==> config.mk <==
export PLATFORM = ihp-sg13g2
export DESIGN_NAME = mirfak_pipeline_ctrl_sb_flat
export DESIGN_NICKNAME = d
export VERILOG_FILES = /design/src/rtl/mirfak_pipeline_ctrl_sb_if.sv /design/src/rtl/mirfak_pipeline_ctrl_sb.sv /design/src/flat_wrapper.sv
export SDC_FILE = /design/constraint.sdc
export NUM_CORES = 1
export LEC_CHECK = 0
export ABC_AREA = 0
export BUFFER_PORTS_ARGS = -buffer_cell sg13g2_buf_4
export CORE_UTILIZATION = 59
export CTS_CLUSTER_DIAMETER = 40
export DETAILED_ROUTE_END_ITERATION = 10
export HOLD_SLACK_MARGIN = 0.02
export PLACE_DENSITY = 0.94
export REMOVE_ABC_BUFFERS = 1
export SYNTH_ARGS = -nofsm -noshare
export SYNTH_HDL_FRONTEND = slang
export SYNTH_SLANG_ARGS = --single-unit
==> constraint.sdc <==
create_clock -name clk_i -period 2.8 [get_ports clk_i]
set_input_delay 0.7 -clock clk_i [delete_from_list [all_inputs] [get_ports clk_i]]
set_output_delay 0.7 -clock clk_i [all_outputs]
set_load 0.02 [all_outputs]
==> src/rtl/mirfak_pipeline_ctrl_sb_if.sv <==
// mirfak_pipeline_ctrl_sb_if: ID operands, forwarding sources, long-latency writeback and stage status/control
interface mirfak_pipeline_ctrl_sb_if #(
  parameter int NUM_FWD = 2,
  parameter int CNT_W = 16
);
  localparam int SELW = $clog2(NUM_FWD + 1);
  logic [4:0] id_rs1_i, id_rs2_i, id_wa_i;
  logic id_wen_i, id_lrl_i;
  logic [5*NUM_FWD-1:0] fwd_wa_i;
  logic [NUM_FWD-1:0] fwd_wen_i, fwd_late_i;
  logic [SELW-1:0] id_fwd_a_sel_o, id_fwd_b_sel_o;
  logic lrl_done_i;
  logic [4:0] lrl_wa_i;
  logic lrl_kill_o;
  logic wb_busy_i, ex_busy_i, id_busy_i, if_ready_i;
  logic wb_exception_i, wb_xret_i, id_bj_taken_i;
  logic exwb_enable_o, exwb_clear_o, idex_enable_o, idex_clear_o, ifid_enable_o, ifid_clear_o;
  logic [CNT_W-1:0] stall_cnt_o;
  logic sb_error_o;
  modport slave (
    input id_rs1_i, id_rs2_i, id_wa_i, id_wen_i, id_lrl_i, fwd_wa_i, fwd_wen_i, fwd_late_i,
          lrl_done_i, lrl_wa_i, wb_busy_i, ex_busy_i, id_busy_i, if_ready_i,
          wb_exception_i, wb_xret_i, id_bj_taken_i,
    output id_fwd_a_sel_o, id_fwd_b_sel_o, lrl_kill_o, exwb_enable_o, exwb_clear_o,
           idex_enable_o, idex_clear_o, ifid_enable_o, ifid_clear_o, stall_cnt_o, sb_error_o
  );
  modport master (
    output id_rs1_i, id_rs2_i, id_wa_i, id_wen_i, id_lrl_i, fwd_wa_i, fwd_wen_i, fwd_late_i,
           lrl_done_i, lrl_wa_i, wb_busy_i, ex_busy_i, id_busy_i, if_ready_i,
           wb_exception_i, wb_xret_i, id_bj_taken_i,
    input id_fwd_a_sel_o, id_fwd_b_sel_o, lrl_kill_o, exwb_enable_o, exwb_clear_o,
          idex_enable_o, idex_clear_o, ifid_enable_o, ifid_clear_o, stall_cnt_o, sb_error_o
  );
endinterface

==> src/rtl/mirfak_pipeline_ctrl_sb.sv <==
// mirfak_pipeline_ctrl_sb: 4-stage pipeline enables/clears, operand forwarding and long-latency scoreboard
module mirfak_pipeline_ctrl_sb #(
  parameter int NUM_FWD = 2,
  parameter int MAX_PENDING = 2,
  parameter int CNT_W = 16
) (
  input logic clk_i,
  input logic rst_i,
  mirfak_pipeline_ctrl_sb_if.slave bus
);
  localparam int SELW = $clog2(NUM_FWD + 1);
  localparam int PCW = $clog2(MAX_PENDING + 1);
  logic [31:0] busy_q, busy_d;
  logic [PCW-1:0] pc_q, pc_d;
  logic [CNT_W-1:0] cnt_q, cnt_d;
  logic err_q, err_d;
  logic [SELW-1:0] sel_a, sel_b;
  logic late_a, late_b, late, sb_hazard, flush;
  logic wb_ready, ex_ready, id_ready, if_ready, issue, done_hit;
  // descending scan so the youngest matching source has the final say
  always_comb begin
    sel_a = '0;
    sel_b = '0;
    late_a = 1'b0;
    late_b = 1'b0;
    for (int k = NUM_FWD - 1; k >= 0; k--) begin
      if (bus.id_rs1_i != 5'd0 && bus.id_rs1_i == bus.fwd_wa_i[5*k +: 5] && bus.fwd_wen_i[k]) begin
        sel_a = SELW'(k + 1);
        late_a = bus.fwd_late_i[k];
      end
      if (bus.id_rs2_i != 5'd0 && bus.id_rs2_i == bus.fwd_wa_i[5*k +: 5] && bus.fwd_wen_i[k]) begin
        sel_b = SELW'(k + 1);
        late_b = bus.fwd_late_i[k];
      end
    end
  end
  assign late = late_a || late_b;
  assign sb_hazard = busy_q[bus.id_rs1_i] || busy_q[bus.id_rs2_i] ||
                     (bus.id_wen_i && busy_q[bus.id_wa_i]) ||
                     (bus.id_lrl_i && pc_q == PCW'(MAX_PENDING));
  assign flush = bus.wb_exception_i || bus.wb_xret_i;
  assign wb_ready = !bus.wb_busy_i;
  assign ex_ready = wb_ready && !bus.ex_busy_i;
  assign id_ready = ex_ready && !bus.id_busy_i && !late && !sb_hazard;
  assign if_ready = id_ready && bus.if_ready_i;
  assign bus.id_fwd_a_sel_o = sel_a;
  assign bus.id_fwd_b_sel_o = sel_b;
  assign bus.exwb_enable_o = ex_ready;
  assign bus.idex_enable_o = id_ready;
  assign bus.ifid_enable_o = if_ready;
  assign bus.exwb_clear_o = (!ex_ready && wb_ready) || flush;
  assign bus.idex_clear_o = (!id_ready && ex_ready) || flush;
  assign bus.ifid_clear_o = (!if_ready && id_ready) || flush || bus.id_bj_taken_i;
  assign bus.lrl_kill_o = flush;
  assign bus.stall_cnt_o = cnt_q;
  assign bus.sb_error_o = err_q;
  assign issue = id_ready && !bus.idex_clear_o && bus.id_lrl_i && bus.id_wen_i && bus.id_wa_i != 5'd0;
  assign done_hit = bus.lrl_done_i && busy_q[bus.lrl_wa_i];
  // clear-then-set keeps a same-register issue/done pair busy with pc unchanged
  always_comb begin
    busy_d = busy_q;
    if (done_hit) busy_d[bus.lrl_wa_i] = 1'b0;
    if (issue) busy_d[bus.id_wa_i] = 1'b1;
    busy_d[0] = 1'b0;
    pc_d = pc_q + PCW'(issue) - PCW'(done_hit);
    err_d = err_q || (bus.lrl_done_i && !busy_q[bus.lrl_wa_i]);
    cnt_d = (ex_ready && (late || sb_hazard) && cnt_q != '1) ? cnt_q + CNT_W'(1) : cnt_q;
    if (flush) begin
      busy_d = '0;
      pc_d = '0;
      err_d = err_q;
    end
  end
  always_ff @(posedge clk_i) begin
    if (rst_i) begin
      busy_q <= '0;
      pc_q <= '0;
      cnt_q <= '0;
      err_q <= 1'b0;
    end else begin
      busy_q <= busy_d;
      pc_q <= pc_d;
      cnt_q <= cnt_d;
      err_q <= err_d;
    end
  end
endmodule

==> src/flat_wrapper.sv <==
// flat-port wrapper written by rule: the top's interface ports become plain ports
module mirfak_pipeline_ctrl_sb_flat 
#(
  parameter int NUM_FWD = 2,
  parameter int MAX_PENDING = 2,
  parameter int CNT_W = 16
)
  (clk_i, rst_i, bus_id_rs1_i, bus_id_rs2_i, bus_id_wa_i, bus_id_wen_i, bus_id_lrl_i, bus_fwd_wa_i, bus_fwd_wen_i, bus_fwd_late_i, bus_lrl_done_i, bus_lrl_wa_i, bus_wb_busy_i, bus_ex_busy_i, bus_id_busy_i, bus_if_ready_i, bus_wb_exception_i, bus_wb_xret_i, bus_id_bj_taken_i, bus_id_fwd_a_sel_o, bus_id_fwd_b_sel_o, bus_lrl_kill_o, bus_exwb_enable_o, bus_exwb_clear_o, bus_idex_enable_o, bus_idex_clear_o, bus_ifid_enable_o, bus_ifid_clear_o, bus_stall_cnt_o, bus_sb_error_o);
  mirfak_pipeline_ctrl_sb_if #(.NUM_FWD(NUM_FWD), .CNT_W(CNT_W)) bus_i ();
  input logic clk_i;
  input logic rst_i;
  input wire logic [$bits(bus_i.id_rs1_i)-1:0] bus_id_rs1_i;
  input wire logic [$bits(bus_i.id_rs2_i)-1:0] bus_id_rs2_i;
  input wire logic [$bits(bus_i.id_wa_i)-1:0] bus_id_wa_i;
  input wire logic [$bits(bus_i.id_wen_i)-1:0] bus_id_wen_i;
  input wire logic [$bits(bus_i.id_lrl_i)-1:0] bus_id_lrl_i;
  input wire logic [$bits(bus_i.fwd_wa_i)-1:0] bus_fwd_wa_i;
  input wire logic [$bits(bus_i.fwd_wen_i)-1:0] bus_fwd_wen_i;
  input wire logic [$bits(bus_i.fwd_late_i)-1:0] bus_fwd_late_i;
  input wire logic [$bits(bus_i.lrl_done_i)-1:0] bus_lrl_done_i;
  input wire logic [$bits(bus_i.lrl_wa_i)-1:0] bus_lrl_wa_i;
  input wire logic [$bits(bus_i.wb_busy_i)-1:0] bus_wb_busy_i;
  input wire logic [$bits(bus_i.ex_busy_i)-1:0] bus_ex_busy_i;
  input wire logic [$bits(bus_i.id_busy_i)-1:0] bus_id_busy_i;
  input wire logic [$bits(bus_i.if_ready_i)-1:0] bus_if_ready_i;
  input wire logic [$bits(bus_i.wb_exception_i)-1:0] bus_wb_exception_i;
  input wire logic [$bits(bus_i.wb_xret_i)-1:0] bus_wb_xret_i;
  input wire logic [$bits(bus_i.id_bj_taken_i)-1:0] bus_id_bj_taken_i;
  output wire logic [$bits(bus_i.id_fwd_a_sel_o)-1:0] bus_id_fwd_a_sel_o;
  output wire logic [$bits(bus_i.id_fwd_b_sel_o)-1:0] bus_id_fwd_b_sel_o;
  output wire logic [$bits(bus_i.lrl_kill_o)-1:0] bus_lrl_kill_o;
  output wire logic [$bits(bus_i.exwb_enable_o)-1:0] bus_exwb_enable_o;
  output wire logic [$bits(bus_i.exwb_clear_o)-1:0] bus_exwb_clear_o;
  output wire logic [$bits(bus_i.idex_enable_o)-1:0] bus_idex_enable_o;
  output wire logic [$bits(bus_i.idex_clear_o)-1:0] bus_idex_clear_o;
  output wire logic [$bits(bus_i.ifid_enable_o)-1:0] bus_ifid_enable_o;
  output wire logic [$bits(bus_i.ifid_clear_o)-1:0] bus_ifid_clear_o;
  output wire logic [$bits(bus_i.stall_cnt_o)-1:0] bus_stall_cnt_o;
  output wire logic [$bits(bus_i.sb_error_o)-1:0] bus_sb_error_o;
  assign bus_i.id_rs1_i = bus_id_rs1_i;
  assign bus_i.id_rs2_i = bus_id_rs2_i;
  assign bus_i.id_wa_i = bus_id_wa_i;
  assign bus_i.id_wen_i = bus_id_wen_i;
  assign bus_i.id_lrl_i = bus_id_lrl_i;
  assign bus_i.fwd_wa_i = bus_fwd_wa_i;
  assign bus_i.fwd_wen_i = bus_fwd_wen_i;
  assign bus_i.fwd_late_i = bus_fwd_late_i;
  assign bus_i.lrl_done_i = bus_lrl_done_i;
  assign bus_i.lrl_wa_i = bus_lrl_wa_i;
  assign bus_i.wb_busy_i = bus_wb_busy_i;
  assign bus_i.ex_busy_i = bus_ex_busy_i;
  assign bus_i.id_busy_i = bus_id_busy_i;
  assign bus_i.if_ready_i = bus_if_ready_i;
  assign bus_i.wb_exception_i = bus_wb_exception_i;
  assign bus_i.wb_xret_i = bus_wb_xret_i;
  assign bus_i.id_bj_taken_i = bus_id_bj_taken_i;
  assign bus_id_fwd_a_sel_o = bus_i.id_fwd_a_sel_o;
  assign bus_id_fwd_b_sel_o = bus_i.id_fwd_b_sel_o;
  assign bus_lrl_kill_o = bus_i.lrl_kill_o;
  assign bus_exwb_enable_o = bus_i.exwb_enable_o;
  assign bus_exwb_clear_o = bus_i.exwb_clear_o;
  assign bus_idex_enable_o = bus_i.idex_enable_o;
  assign bus_idex_clear_o = bus_i.idex_clear_o;
  assign bus_ifid_enable_o = bus_i.ifid_enable_o;
  assign bus_ifid_clear_o = bus_i.ifid_clear_o;
  assign bus_stall_cnt_o = bus_i.stall_cnt_o;
  assign bus_sb_error_o = bus_i.sb_error_o;
  mirfak_pipeline_ctrl_sb #(.NUM_FWD(NUM_FWD), .MAX_PENDING(MAX_PENDING), .CNT_W(CNT_W)) u_core (.clk_i(clk_i), .rst_i(rst_i), .bus(bus_i));
endmodule
### Word-level counts from Yosys, hierarchy flattened

Cells that the tools add are included.

| storage, ports and cells | value |
|---|---|
| register bits | 51 |
| input port bits | 46 |
| word-level logic and storage cells | 98 |

| operators by class | value |
|---|---|
| $add $sub $neg | 3 |
| magnitude comparators | 6 |
| equal/unequal tests | 6 |
| mux-type cells | 22 |
| bitwise gates (word level) | 3 |
| reductions and logical operators | 53 |

Operators by type and width:

| cell | number |
|---|---|
| 32-bit two-way mux | 2 |
| 32-bit bitwise AND | 1 |
| 32-bit NOT | 1 |
| 32-bit OR | 1 |
| 1-bit logical AND | 28 |
| 5-bit by 6-bit less-than comparator with 1-bit output (second input constant) | 4 |
| 1-bit binary-select mux with 5-bit select | 4 |
| 5-bit equality test | 4 |
| 16-bit by 1-bit adder with 16-bit output (second input constant) | 1 |
| 16-bit != test (second input constant) | 1 |
| 5-bit nonzero test | 3 |
| 1-bit logical OR | 11 |
| 1-bit demux with 5-bit select | 2 |
| 5-bit by 1-bit >= comparator with 1-bit output (second input constant) | 2 |
| 1-bit zero test | 10 |
| 1-bit two-way mux | 10 |
| 2-bit two-way mux | 4 |
| 2-bit by 1-bit adder with 2-bit output | 1 |
| 2-bit equality test (second input constant) | 1 |
| 2-bit OR reduction | 1 |
| 2-bit by 1-bit subtractor with 2-bit output | 1 |

### Longest topological paths before layout

Gate-level depths: netlist (run 1).

| depth | value |
|---|---|
| depth in word-level cells | 19 |
| gate-level depth with buffers | 13 |
| depth with buffers taken out | 10 |

### Worst setup path after synthesis (run 1)

No wires, ideal clock.

| timing path | value |
|---|---|
| kind | input to output |
| from | input port bus_id_wa_i[1] |
| to | output port bus_ifid_enable_o |
| arrival time | 2.110 ns |
| required time | 2.100 ns |
| setup slack | -0.010 ns |
| stages on the path | 12 |
| cells stage by stage | buf_4 buf_4 mux2_1 nand3_1 nand2_1 a221oi_1 a21oi_1 nor4_2 buf_8 nand2_1 inv_1 and2_1 |

| on the way | value |
|---|---|
| cells in the longest elaborated chain, start to end | 8 |

Ends and longest elaborated chain:

| what | RTL line | source |
|---|---|---|
| start, declared | flat_wrapper.sv:14 | `input wire logic [$bits(bus_i.id_wa_i)-1:0] bus_id_wa_i;` |
| 1-bit binary-select mux with 5-bit select | mirfak_pipeline_ctrl_sb.sv:39 | `(bus.id_wen_i && busy_q[bus.id_wa_i]) \|\|` |
| 1-bit two-way mux (not written as such) | mirfak_pipeline_ctrl_sb.sv:39 |  |
| 1-bit logical AND | mirfak_pipeline_ctrl_sb.sv:39 |  |
| 1-bit logical OR | mirfak_pipeline_ctrl_sb.sv:38 | `assign sb_hazard = busy_q[bus.id_rs1_i] \|\| busy_q[bus.id_rs2_i] \|\|` |
| 1-bit logical OR | mirfak_pipeline_ctrl_sb.sv:39 |  |
| 1-bit zero test | mirfak_pipeline_ctrl_sb.sv:44 | `assign id_ready = ex_ready && !bus.id_busy_i && !late && !sb_hazard;` |
| 1-bit logical AND | mirfak_pipeline_ctrl_sb.sv:44 |  |
| via bus_idex_enable_o | flat_wrapper.sv:34 | `output wire logic [$bits(bus_i.idex_enable_o)-1:0] bus_idex_enable_o;` |
| 1-bit logical AND | mirfak_pipeline_ctrl_sb.sv:45 | `assign if_ready = id_ready && bus.if_ready_i;` |
| end, declared | flat_wrapper.sv:36 | `output wire logic [$bits(bus_i.ifid_enable_o)-1:0] bus_ifid_enable_o;` |

The timed path passes the listed nets, and every way through them passes these cells. The select of a mux whose other input is x is not followed.

### Worst setup path in the final report (run 1)

| timing path | value |
|---|---|
| from | input port bus_id_rs1_i[1] |
| to | output port bus_ifid_clear_o |

| on the way | value |
|---|---|
| cells in the longest elaborated chain, start to end | 14 |
| elaborated cells between the ends (all ways) | 24 |
| those cells by class | eq/ne (2); mux (4); reduce/logical (18) |

Ends and longest elaborated chain:

| what | RTL line | source |
|---|---|---|
| start, declared | flat_wrapper.sv:12 | `input wire logic [$bits(bus_i.id_rs1_i)-1:0] bus_id_rs1_i;` |
| parallel branches: the longest is 8 deep, another holds 1-bit binary-select mux with 5-bit select | -- |  |
| 1-bit logical AND * | mirfak_pipeline_ctrl_sb.sv:44 |  |
| 1-bit logical AND | mirfak_pipeline_ctrl_sb.sv:45 |  |
| 1-bit zero test | mirfak_pipeline_ctrl_sb.sv:53 | `assign bus.ifid_clear_o = (!if_ready && id_ready) \|\| flush \|\| bus.id_bj_taken_i;` |
| 1-bit logical AND * | mirfak_pipeline_ctrl_sb.sv:53 |  |
| 1-bit logical OR * (2 in a row) | mirfak_pipeline_ctrl_sb.sv:53 |  |
| end, declared | flat_wrapper.sv:37 | `output wire logic [$bits(bus_i.ifid_clear_o)-1:0] bus_ifid_clear_o;` |

Mark *: on every way between the ends. The select of a mux whose other input is x is not followed.

==> impl_summary.txt, run 1 <==
----------------------------------------------------
[Worst setup path]
  Crit path launch type ... input port
  Capturing element type of the critical path ... output port
  Data arrival time of the critical path ... 2.10 ns
  Largest stage delay on the critical path ... 0.23 ns
  Critical setup path kind ... input port to output port
  CP cell instances ... buf_4, or2_1, nor4_2, or3_2, inv_2, o21ai_1, nand3_1, nor4_2, nand2_1, o21ai_1, buf_4
  Origin of the critical flop-to-flop path ... u_core.busy_q[31]$_SDFF_PP0_
  Critical path launch point ... bus_id_rs1_i[1]
  Data required, critical path ... about 2.1 ns
  Slowest library cell on the worst path ... sg13g2_nor4_2
  Largest fanout of any net on the critical path ... 6

[Logic synthesis]
  Area fraction of the dominant cell type after synthesis ... 31.9%
  Warnings, synthesis ... 1
  Number of flip-flops and latches in the synthesized netlist ... 50
  Area contributors post-synth ... sg13g2_dfrbpq_1 32%, sg13g2_mux4_1 10%, sg13g2_mux2_1 9.2%
  Post-Syn Instances ... ~500
  Mean Syn Cell Area ... 15.3 um2
  Most frequent cell after synthesis ... sg13g2_nand3_1
  Biggest area consumer among synthesized cells ... sg13g2_dfrbpq_1
  Seq/Total Area, Yosys ... a little under a third
  Distinct cell type count of the synthesized netlist ... 32
  Combined area of all synthesized cells ... roughly 7700 um2
  Ys flop type ... sg13g2_dfrbpq_1
  Most frequent cells after synthesis ... 58 x sg13g2_nand3_1, 51 x sg13g2_nand2_1, 50 x sg13g2_dfrbpq_1

[Job]
  Maxcap violations ... 0

[Clocking]
  CTS root buffer ... sg13g2_buf_4
  Clock tree from TritonCTS ... built
  Worst-skew pair later-pin latency ... 0.24 ns
  Number of buffers added to fix hold violations after cts ... 0
  Number of buffers created by CTS ... 9
  Clock slew at the register clock pins of the worst setup and hold paths ... 0.05 ns
  Depth of the CTS H-tree ... 3
  Max Buffers Root-to-Sink ... 2
  Clock sink count ... 50

[Pwr]
  VDD IR max ... 2.41 mV
  Power per cell area ... 158 nW/um2
  Leakage power summed over all cells ... 261 nW

[Final layout]
  Net count, final ... 691
  Proportion of layout cells with a drive suffix above 1 ... 16.2%
  Diodes inserted ... 0
  Count of placed standard cells in the final layout, fillers left out ... 649
  Area overhead of the layout relative to synthesis ... 22.2%

[Routing]
  Wire length per cell after detailed routing ... 29.7 um
  Count of TritonRoute iterations in the first routing pass ... 5
  Total number of vias ... 4554
  Remaining number of nets flagged by the antenna check after routing ... 0
  DRC errors left ... 0
  Via-to-Cell Ratio ... 7.02
  Number of DRC markers in iteration 0 ... 573
  Overall routed net length ... ~19000 um

[STA]
  Time the final worst path needs with I/O delays and setup ... roughly 2.8 ns
  Hold violation count in the final report ... 0
  Clock Skew ... 0.0101 ns
  RSZ-0062 raised after global routing ... yes
  Max-fanout violation count ... 0
  Slew Limit Headroom ... 80.2%
  Setup TNS after final layout ... -0.00294 ns
  Post-route worst setup slack ... -0.00294 ns
  Least-Margin Pin Slew ... 0.497 ns
  Period Utilization, post-route ... 100%
  Final Max Tran Viols ... 0
  Achievable Freq ... 357 MHz
  # setup viols final ... 1

[GRT]
  Overall overflow remaining after global route ... 0
  Number of global-route vias before repair ... 4234
  First-pass GRT wire length ... 29100 um
  Global router's overall resource usage ... 11.6%
  Largest net degree at the start of global routing ... 9
  Number of antenna violations at the first check in global routing ... 0

[Place]
  Count of buffers from port buffering ... 73
  Placement-stage worst setup slack ... 0.0117 ns
  Detailed placer's ending HPWL ... 15000 um
  Instance count after placement with tap cells included ... 624
  Gp weighted congestion ... between 0.5 and 0.6

[Floorplan]
  Die extent in y ... 149 um
  Die boundary width ... 149 um
  Placeable core region ... 12400 um2
  Site row count ... 29
  Overall die area ... 22200 um2
  I/O pin count ... 74
  Initial core utilization ... 61.7%
  Well-tap cell count ... 0

[Hold path]
  Hold crit path type ... flop to flop
  Hold Crit Start ... u_core.bus.sb_error_o$_SDFFE_PP0N_

[Run status]
  Run status ... finished with violations
  Failing checks ... setup timing

----------------------------------------------------
## worst max-delay path, delay by kind of cell
kind | cells | cell delay (ns)
AOI/OAI and AO/OA | 2 | 0.23
buffers and inverters | 3 | 0.26
and+or+nand+nor | 6 | 0.93
## cell type report
class                           count  area (um2)
Clock inverter                      6        32.7
Multi-Input combinational cell    386        4690
Tie cell                           50         363
Timing Repair Buffer              129        1600
Inverter                           19         109
Clock buffer                        9         131
Fill cell                         491        3050
Sequential cell                    50        2450
## cell usage in the layout, fill, tap and decap left out, drive strengths merged, types with 5 or more instances in the layout
cell type	count
dfrbpq	50
and2	14
buf	138
mux4	21
nand3	58
nor2	25
xnor2	18
a22oi	7
nor3	20
or2	5
nand2	51
o21ai	40
nand4	19
and4	6
inv	25
nor4	10
tiehi	50
nor2b	29
mux2	39
a21oi	7
## timing repair
action                     4_1_cts  5_1_grt
gates cloned                     0        0
pin swaps                        5       17
setup buffers                    2        8
setup endpoints to repair        2        4
gates resized for setup          2       10
## final timing paths
kind	to	slack, ns	cells after the start
worst max register to register	u_core.busy_q[18]$_SDFF_PP0_	0.72	11
worst min register to register	u_core.bus.sb_error_o$_SDFFE_PP0N_	0.33	2
worst max-delay path	bus_ifid_clear_o	-0.003	11
worst min-delay path	u_core.bus.sb_error_o$_SDFFE_PP0N_	0.33	2
## sequential cells by signal, summed over array words and instances (netlist names)
signal and cells:
u_core.bus.sb_error_o 1, u_core.bus.stall_cnt_o 16, u_core.busy_q 31, u_core.pc_q 2
## metal layers
layer   global-route usage [%]  wire length [um]  vias up
Metal1                       -                 -     2096
Metal2                    30.9              9200     2033
Metal3                    16.3              7640      409
Metal4                   0.893              2320       16
Metal5                  0.0814               119        -
## where the power goes
part           switching (W)  internal, W  total [W]
Clock               0.000168     0.000125   0.000293
Sequential        0.00000106     0.000963   0.000964
Combinational       0.000108     0.000115   0.000223
## logic make-up after synthesis
kind of cell / Yosys count / synth area share, %
xor+xnor: 22 / 4.16
mux: 60 / 19.7
compound gates: 56 / 6.93
simple gates: 248 / 30.0
flops: 50 / 31.9
buf+inv: 64 / 7.19
other cells: 1 / 0.0947
## per-stage QoR
step                      hold slack, ns  util [%]  total power (W)  area (um2)
after floorplan                    0.295         -          0.00107        7580
final                              0.328      75.4          0.00148        9370
after global routing               0.358      75.4          0.00153        9370
after global placement             0.284      72.6          0.00118        9020
after CTS                          0.324      74.2          0.00148        9210
after detailed placement           0.310      72.7          0.00119        9030
Power figures use the tool's default switching activity.
==> run 2, diff against run 1 <==
--- a/config.mk
+++ b/config.mk
@@ -5,14 +5,15 @@
 export SDC_FILE = /design/constraint.sdc
 export NUM_CORES = 1
 export LEC_CHECK = 0
-export ABC_AREA = 0
+export ABC_AREA = 1
 export BUFFER_PORTS_ARGS = -buffer_cell sg13g2_buf_4
-export CORE_UTILIZATION = 59
+export CORE_UTILIZATION = 54
 export CTS_CLUSTER_DIAMETER = 40
 export DETAILED_ROUTE_END_ITERATION = 10
 export HOLD_SLACK_MARGIN = 0.02
-export PLACE_DENSITY = 0.94
+export PLACE_DENSITY = 0.9
 export REMOVE_ABC_BUFFERS = 1
+export SETUP_SLACK_MARGIN = 0.5
 export SYNTH_ARGS = -nofsm -noshare
 export SYNTH_HDL_FRONTEND = slang
 export SYNTH_SLANG_ARGS = --single-unit
==> constraint.sdc (replaced) <==
create_clock -name clk_i -period 2.5 [get_ports clk_i]
set_input_delay 0.625 -clock clk_i [delete_from_list [all_inputs] [get_ports clk_i]]
set_output_delay 0.625 -clock clk_i [all_outputs]
set_load 0.02 [all_outputs]
==> impl_summary.txt, run 2 <==
----------------------------------------------------
[Pwr]
  Cell-internal power ... 0.00134 W (was 0.00120 W)
  VDD IR max ... 3.20 mV (was 2.41 mV)
  Relative contribution of the clock network to total power ... 20.1% (was 19.8%)
  Leakage power summed over all cells ... 327 nW (was 261 nW)
  Switching Share ... 21.3% (was 18.7%)
  Power per cell area ... 159 nW/um2 (was 158 nW/um2)
  Switching pwr ... 0.000363 W (was 0.000277 W)
  Sequential share of power ... 63.5% (was 65.1%)
  Combinational fraction of design power ... 16.4% (was 15.1%)

[Logic synthesis]
  Post-Syn Instances ... 775 (was 501)
  Number of flip-flops and latches in the synthesized netlist ... 50 (unchanged)
  Combined area of all synthesized cells ... 8280 um2 (was 7670 um2)
  Mean Syn Cell Area ... 10.7 um2 (was 15.3 um2)
  Most frequent cell after synthesis ... sg13g2_nand2_1 (was sg13g2_nand3_1)
  Ys flop type ... sg13g2_dfrbpq_1 (unchanged)
  Biggest area consumer among synthesized cells ... sg13g2_dfrbpq_1 (unchanged)
  Distinct cell type count of the synthesized netlist ... 28 (was 32)
  Area fraction of the dominant cell type after synthesis ... 29.6% (was 31.9%)
  Area contributors post-synth ... sg13g2_dfrbpq_1 30%, sg13g2_nand2_1 17%, sg13g2_nor2_1 13% (was sg13g2_dfrbpq_1 32%, sg13g2_mux4_1 10%, sg13g2_mux2_1 9.2%)
  Most frequent cells after synthesis ... 197 x sg13g2_nand2_1, 148 x sg13g2_nor2_1, 82 x sg13g2_inv_1 (was 58 x sg13g2_nand3_1, 51 x sg13g2_nand2_1, 50 x sg13g2_dfrbpq_1)
  Seq/Total Area, Yosys ... 29.6% (was 31.9%)
  Warnings, synthesis ... 1 (unchanged)

[STA]
  Least-Margin Pin Slew ... 0.263 ns (was 0.497 ns)
  Achievable Freq ... 411 MHz
  Time the final worst path needs with I/O delays and setup ... about 2.4 ns
  # setup viols final ... 0 (was 1)
  Hold violation count in the final report ... 0 (unchanged)
  Clock Skew ... 0.00968 ns (was 0.0101 ns)
  RSZ-0062 raised after global routing ... yes (unchanged)
  Period Utilization, post-route ... roughly 97%
  Final Max Tran Viols ... 0 (unchanged)
  Max-fanout violation count ... 0 (unchanged)
  Slew Limit Headroom ... 89.5% (was 80.2%)

[Clocking]
  CTS root buffer ... sg13g2_buf_4 (unchanged)
  Depth of the CTS H-tree ... 3 (unchanged)
  Worst-skew pair later-pin latency ... 0.24 ns (about the same)
  Clock tree from TritonCTS ... built (unchanged)
  Max Buffers Root-to-Sink ... 2 (unchanged)
  Clock sink count ... 50 (unchanged)
  Number of buffers created by CTS ... 9 (unchanged)
  Number of buffers added to fix hold violations after cts ... 0 (unchanged)
  Clock slew at the register clock pins of the worst setup and hold paths ... 0.05 ns (about the same)

[Routing]
  Wire length per cell after detailed routing ... 22.0 um (was 29.7 um)
  Number of DRC markers in iteration 0 ... 495 (was 573)
  DRC errors left ... 0 (unchanged)
  Overall routed net length ... 21300 um (was 19300 um)
  Total number of vias ... 5595 (was 4554)
  Remaining number of nets flagged by the antenna check after routing ... 0 (unchanged)
  Count of TritonRoute iterations in the first routing pass ... 5 (unchanged)
  Via-to-Cell Ratio ... 5.80 (was 7.02)

[Place]
  Total placed instance area ... 9910 um2 (was 9030 um2)
  Count of buffers from port buffering ... 73 (unchanged)
  Detailed placer's ending HPWL ... 16100 um (was 15000 um)
  Gp weighted congestion ... 0.543 (was 0.502)

[Worst setup path]
  Cell family with most CP delay ... simple AND/OR/NAND/NOR gates (unchanged)
  Critical setup path kind ... input port to output port (unchanged)
  Largest stage delay on the critical path ... 0.12 ns (was 0.23 ns)
  Critical path launch point ... bus_id_wa_i[0] (was bus_id_rs1_i[1])
  Capturing element type of the critical path ... output port (unchanged)
  Slowest library cell on the worst path ... sg13g2_nor3_2 (was sg13g2_nor4_2)
  Data required, critical path ... 1.88 ns (was 2.10 ns)
  Origin of the critical flop-to-flop path ... u_core.busy_q[13]$_SDFF_PP0_ (was u_core.busy_q[31]$_SDFF_PP0_)
  Largest fanout of any net on the critical path ... 6 (unchanged)
  Crit path launch type ... input port (unchanged)
  CP cell instances ... buf_8, nand2_2, buf_8, nor2_1, nor2_1, nand2_1, nand2_1, nand2_1, nor2_1, nand2_1, nand2_2, nand2_2, nor3_2, nand2_2, o21ai_1, buf_4 (was buf_4, or2_1, nor4_2, or3_2, inv_2, o21ai_1, nand3_1, nor4_2, nand2_1, o21ai_1, buf_4)
  Number of buffers and inverters on the critical path ... 3 (unchanged)
  Data arrival time of the critical path ... 1.81 ns (was 2.10 ns)

[Floorplan]
  Overall die area ... 25200 um2 (was 22200 um2)
  Well-tap cell count ... 0 (unchanged)
  Placeable core region ... 14900 um2 (was 12400 um2)
  I/O pin count ... 74 (unchanged)
  Site row count ... 32 (was 29)
  Initial core utilization ... 55.5% (was 61.7%)
  Die boundary width ... 159 um (was 149 um)
  Die extent in y ... 159 um (was 149 um)

[Final layout]
  Area overhead of the layout relative to synthesis ... 29.1% (was 22.2%)
  Largest register FFs ... 31 (unchanged)
  Area used by multi-input combinational logic ... 5110 um2 (was 4690 um2)
  Top library cells by usage in the layout, fill and taps aside ... 186 x sg13g2_nand2_1, 130 x sg13g2_nor2_1, 85 x sg13g2_buf_4 (was 79 x sg13g2_buf_4, 58 x sg13g2_nand3_1, 51 x sg13g2_nand2_1)
  Net count, final ... 1007 (was 691)
  Final instance area ... 10700 um2 (was 9370 um2)
  Commonest non-fill, non-tap cell in the layout ... sg13g2_nand2_1 (was sg13g2_buf_4)
  Fill count ... 743 (was 491)
  Post-route core utilization ... 71.6% (was 75.4%)
  Proportion of layout cells with a drive suffix above 1 ... 18.9% (was 16.2%)
  Register with the highest flop count ... u_core.busy_q (unchanged)
  Diodes inserted ... 0 (unchanged)
  Register area ... 2450 um2 (unchanged)

[GRT]
  First-pass GRT wire length ... 32600 um (was 29100 um)
  Global router's overall resource usage ... 10.8% (was 11.6%)
  Number of global-route vias before repair ... 5136 (was 4234)
  Overall overflow remaining after global route ... 0 (unchanged)
  Number of antenna violations at the first check in global routing ... 0 (unchanged)
  Largest net degree at the start of global routing ... 9 (unchanged)

[Job]
  Maxcap violations ... 0 (unchanged)

[Hold path]
  Hold Crit Start ... u_core.bus.sb_error_o$_SDFFE_PP0N_ (unchanged)
  Hold crit path type ... flop to flop (unchanged)

[Run status]
  Run status ... finished clean (was finished with violations)

----------------------------------------------------
[run 2: worst reg2reg max path, delay by kind of cell (launching register included)]
family | cells | stage delay, ns
flip-flops | 1 | 0.22
AO/OA/AOI/OAI | 2 | 0.18
buffers and inverters | 5 | 0.54
AND/OR/NAND/NOR | 11 | 0.82
[run 2: final timing paths]
path	to	cells past startpoint	slack, ns
max reg2reg	u_core.busy_q[6]$_SDFF_PP0_	18	0.62
min	u_core.bus.sb_error_o$_SDFFE_PP0N_	2	0.30
max	bus_ifid_clear_o	16	0.06
min reg2reg	u_core.bus.sb_error_o$_SDFFE_PP0N_	2	0.30
[run 2: repair_timing]
item                       in CTS  in global routing
setup endpoints to repair      39                 52
gates resized for setup        41                 42
setup buffers                   8                 14
pin swaps                      15                 21
[run 2: layout make-up]
cell class | instances | area share, %
multi-input cells | 600 | 47.8
flip-flops and latches | 50 | 22.9
repair buffers | 161 | 19.4
inverters | 89 | 4.89
tie cells | 50 | 3.39
clock buffers | 9 | 1.22
clock inverters | 6 | 0.306
[run 2: logic make-up after synthesis]
group | after synthesis | share of synthesized area [%]
AO/OA/AOI/OAI | 129 | 14.3
AND/OR/NAND/NOR | 457 | 43.3
XOR/XNOR | 14 | 2.45
other | 1 | 0.0876
flip-flops | 50 | 29.6
buffers and inverters | 124 | 10.3
[run 2: stage by stage]
step / power (W) / hold WS [ns] / TNS (ns) / std cells / worst slack (ns)
2_1_floorplan: 0.00121 / 0.285 / 0 / 789 / 0.143
3_3_place_gp: 0.00134 / 0.292 / 0 / 928 / 0.00663
3_5_place_dp: 0.00134 / 0.294 / -0.0137 / 928 / -0.0137
4_1_cts: 0.00168 / 0.309 / 0 / 951 / 0.0907
5_1_grt: 0.00176 / 0.325 / -0.0748 / 965 / -0.0372
6_report: 0.00170 / 0.303 / 0 / 965 / 0.0640
[run 2: power by group through the flow]
stage / sequential [W] / clock, W / combinational, W
after global routing: 0.00108 / 0.000372 / 0.000305
after global placement: 0.00110 / 0 / 0.000241
after detailed placement: 0.00110 / 0 / 0.000244
after floorplan: 0.00110 / 0 / 0.000112
final: 0.00108 / 0.000342 / 0.000280
after CTS: 0.00108 / 0.000342 / 0.000257
[run 2: metal layers]
metal	wire length, um	global-route usage [%]	vias to the layer above
Metal5	47	0	-
Metal4	1880	0.285	13
Metal1	-	-	2807
Metal2	10600	28.7	2428
Metal3	8760	15.9	347
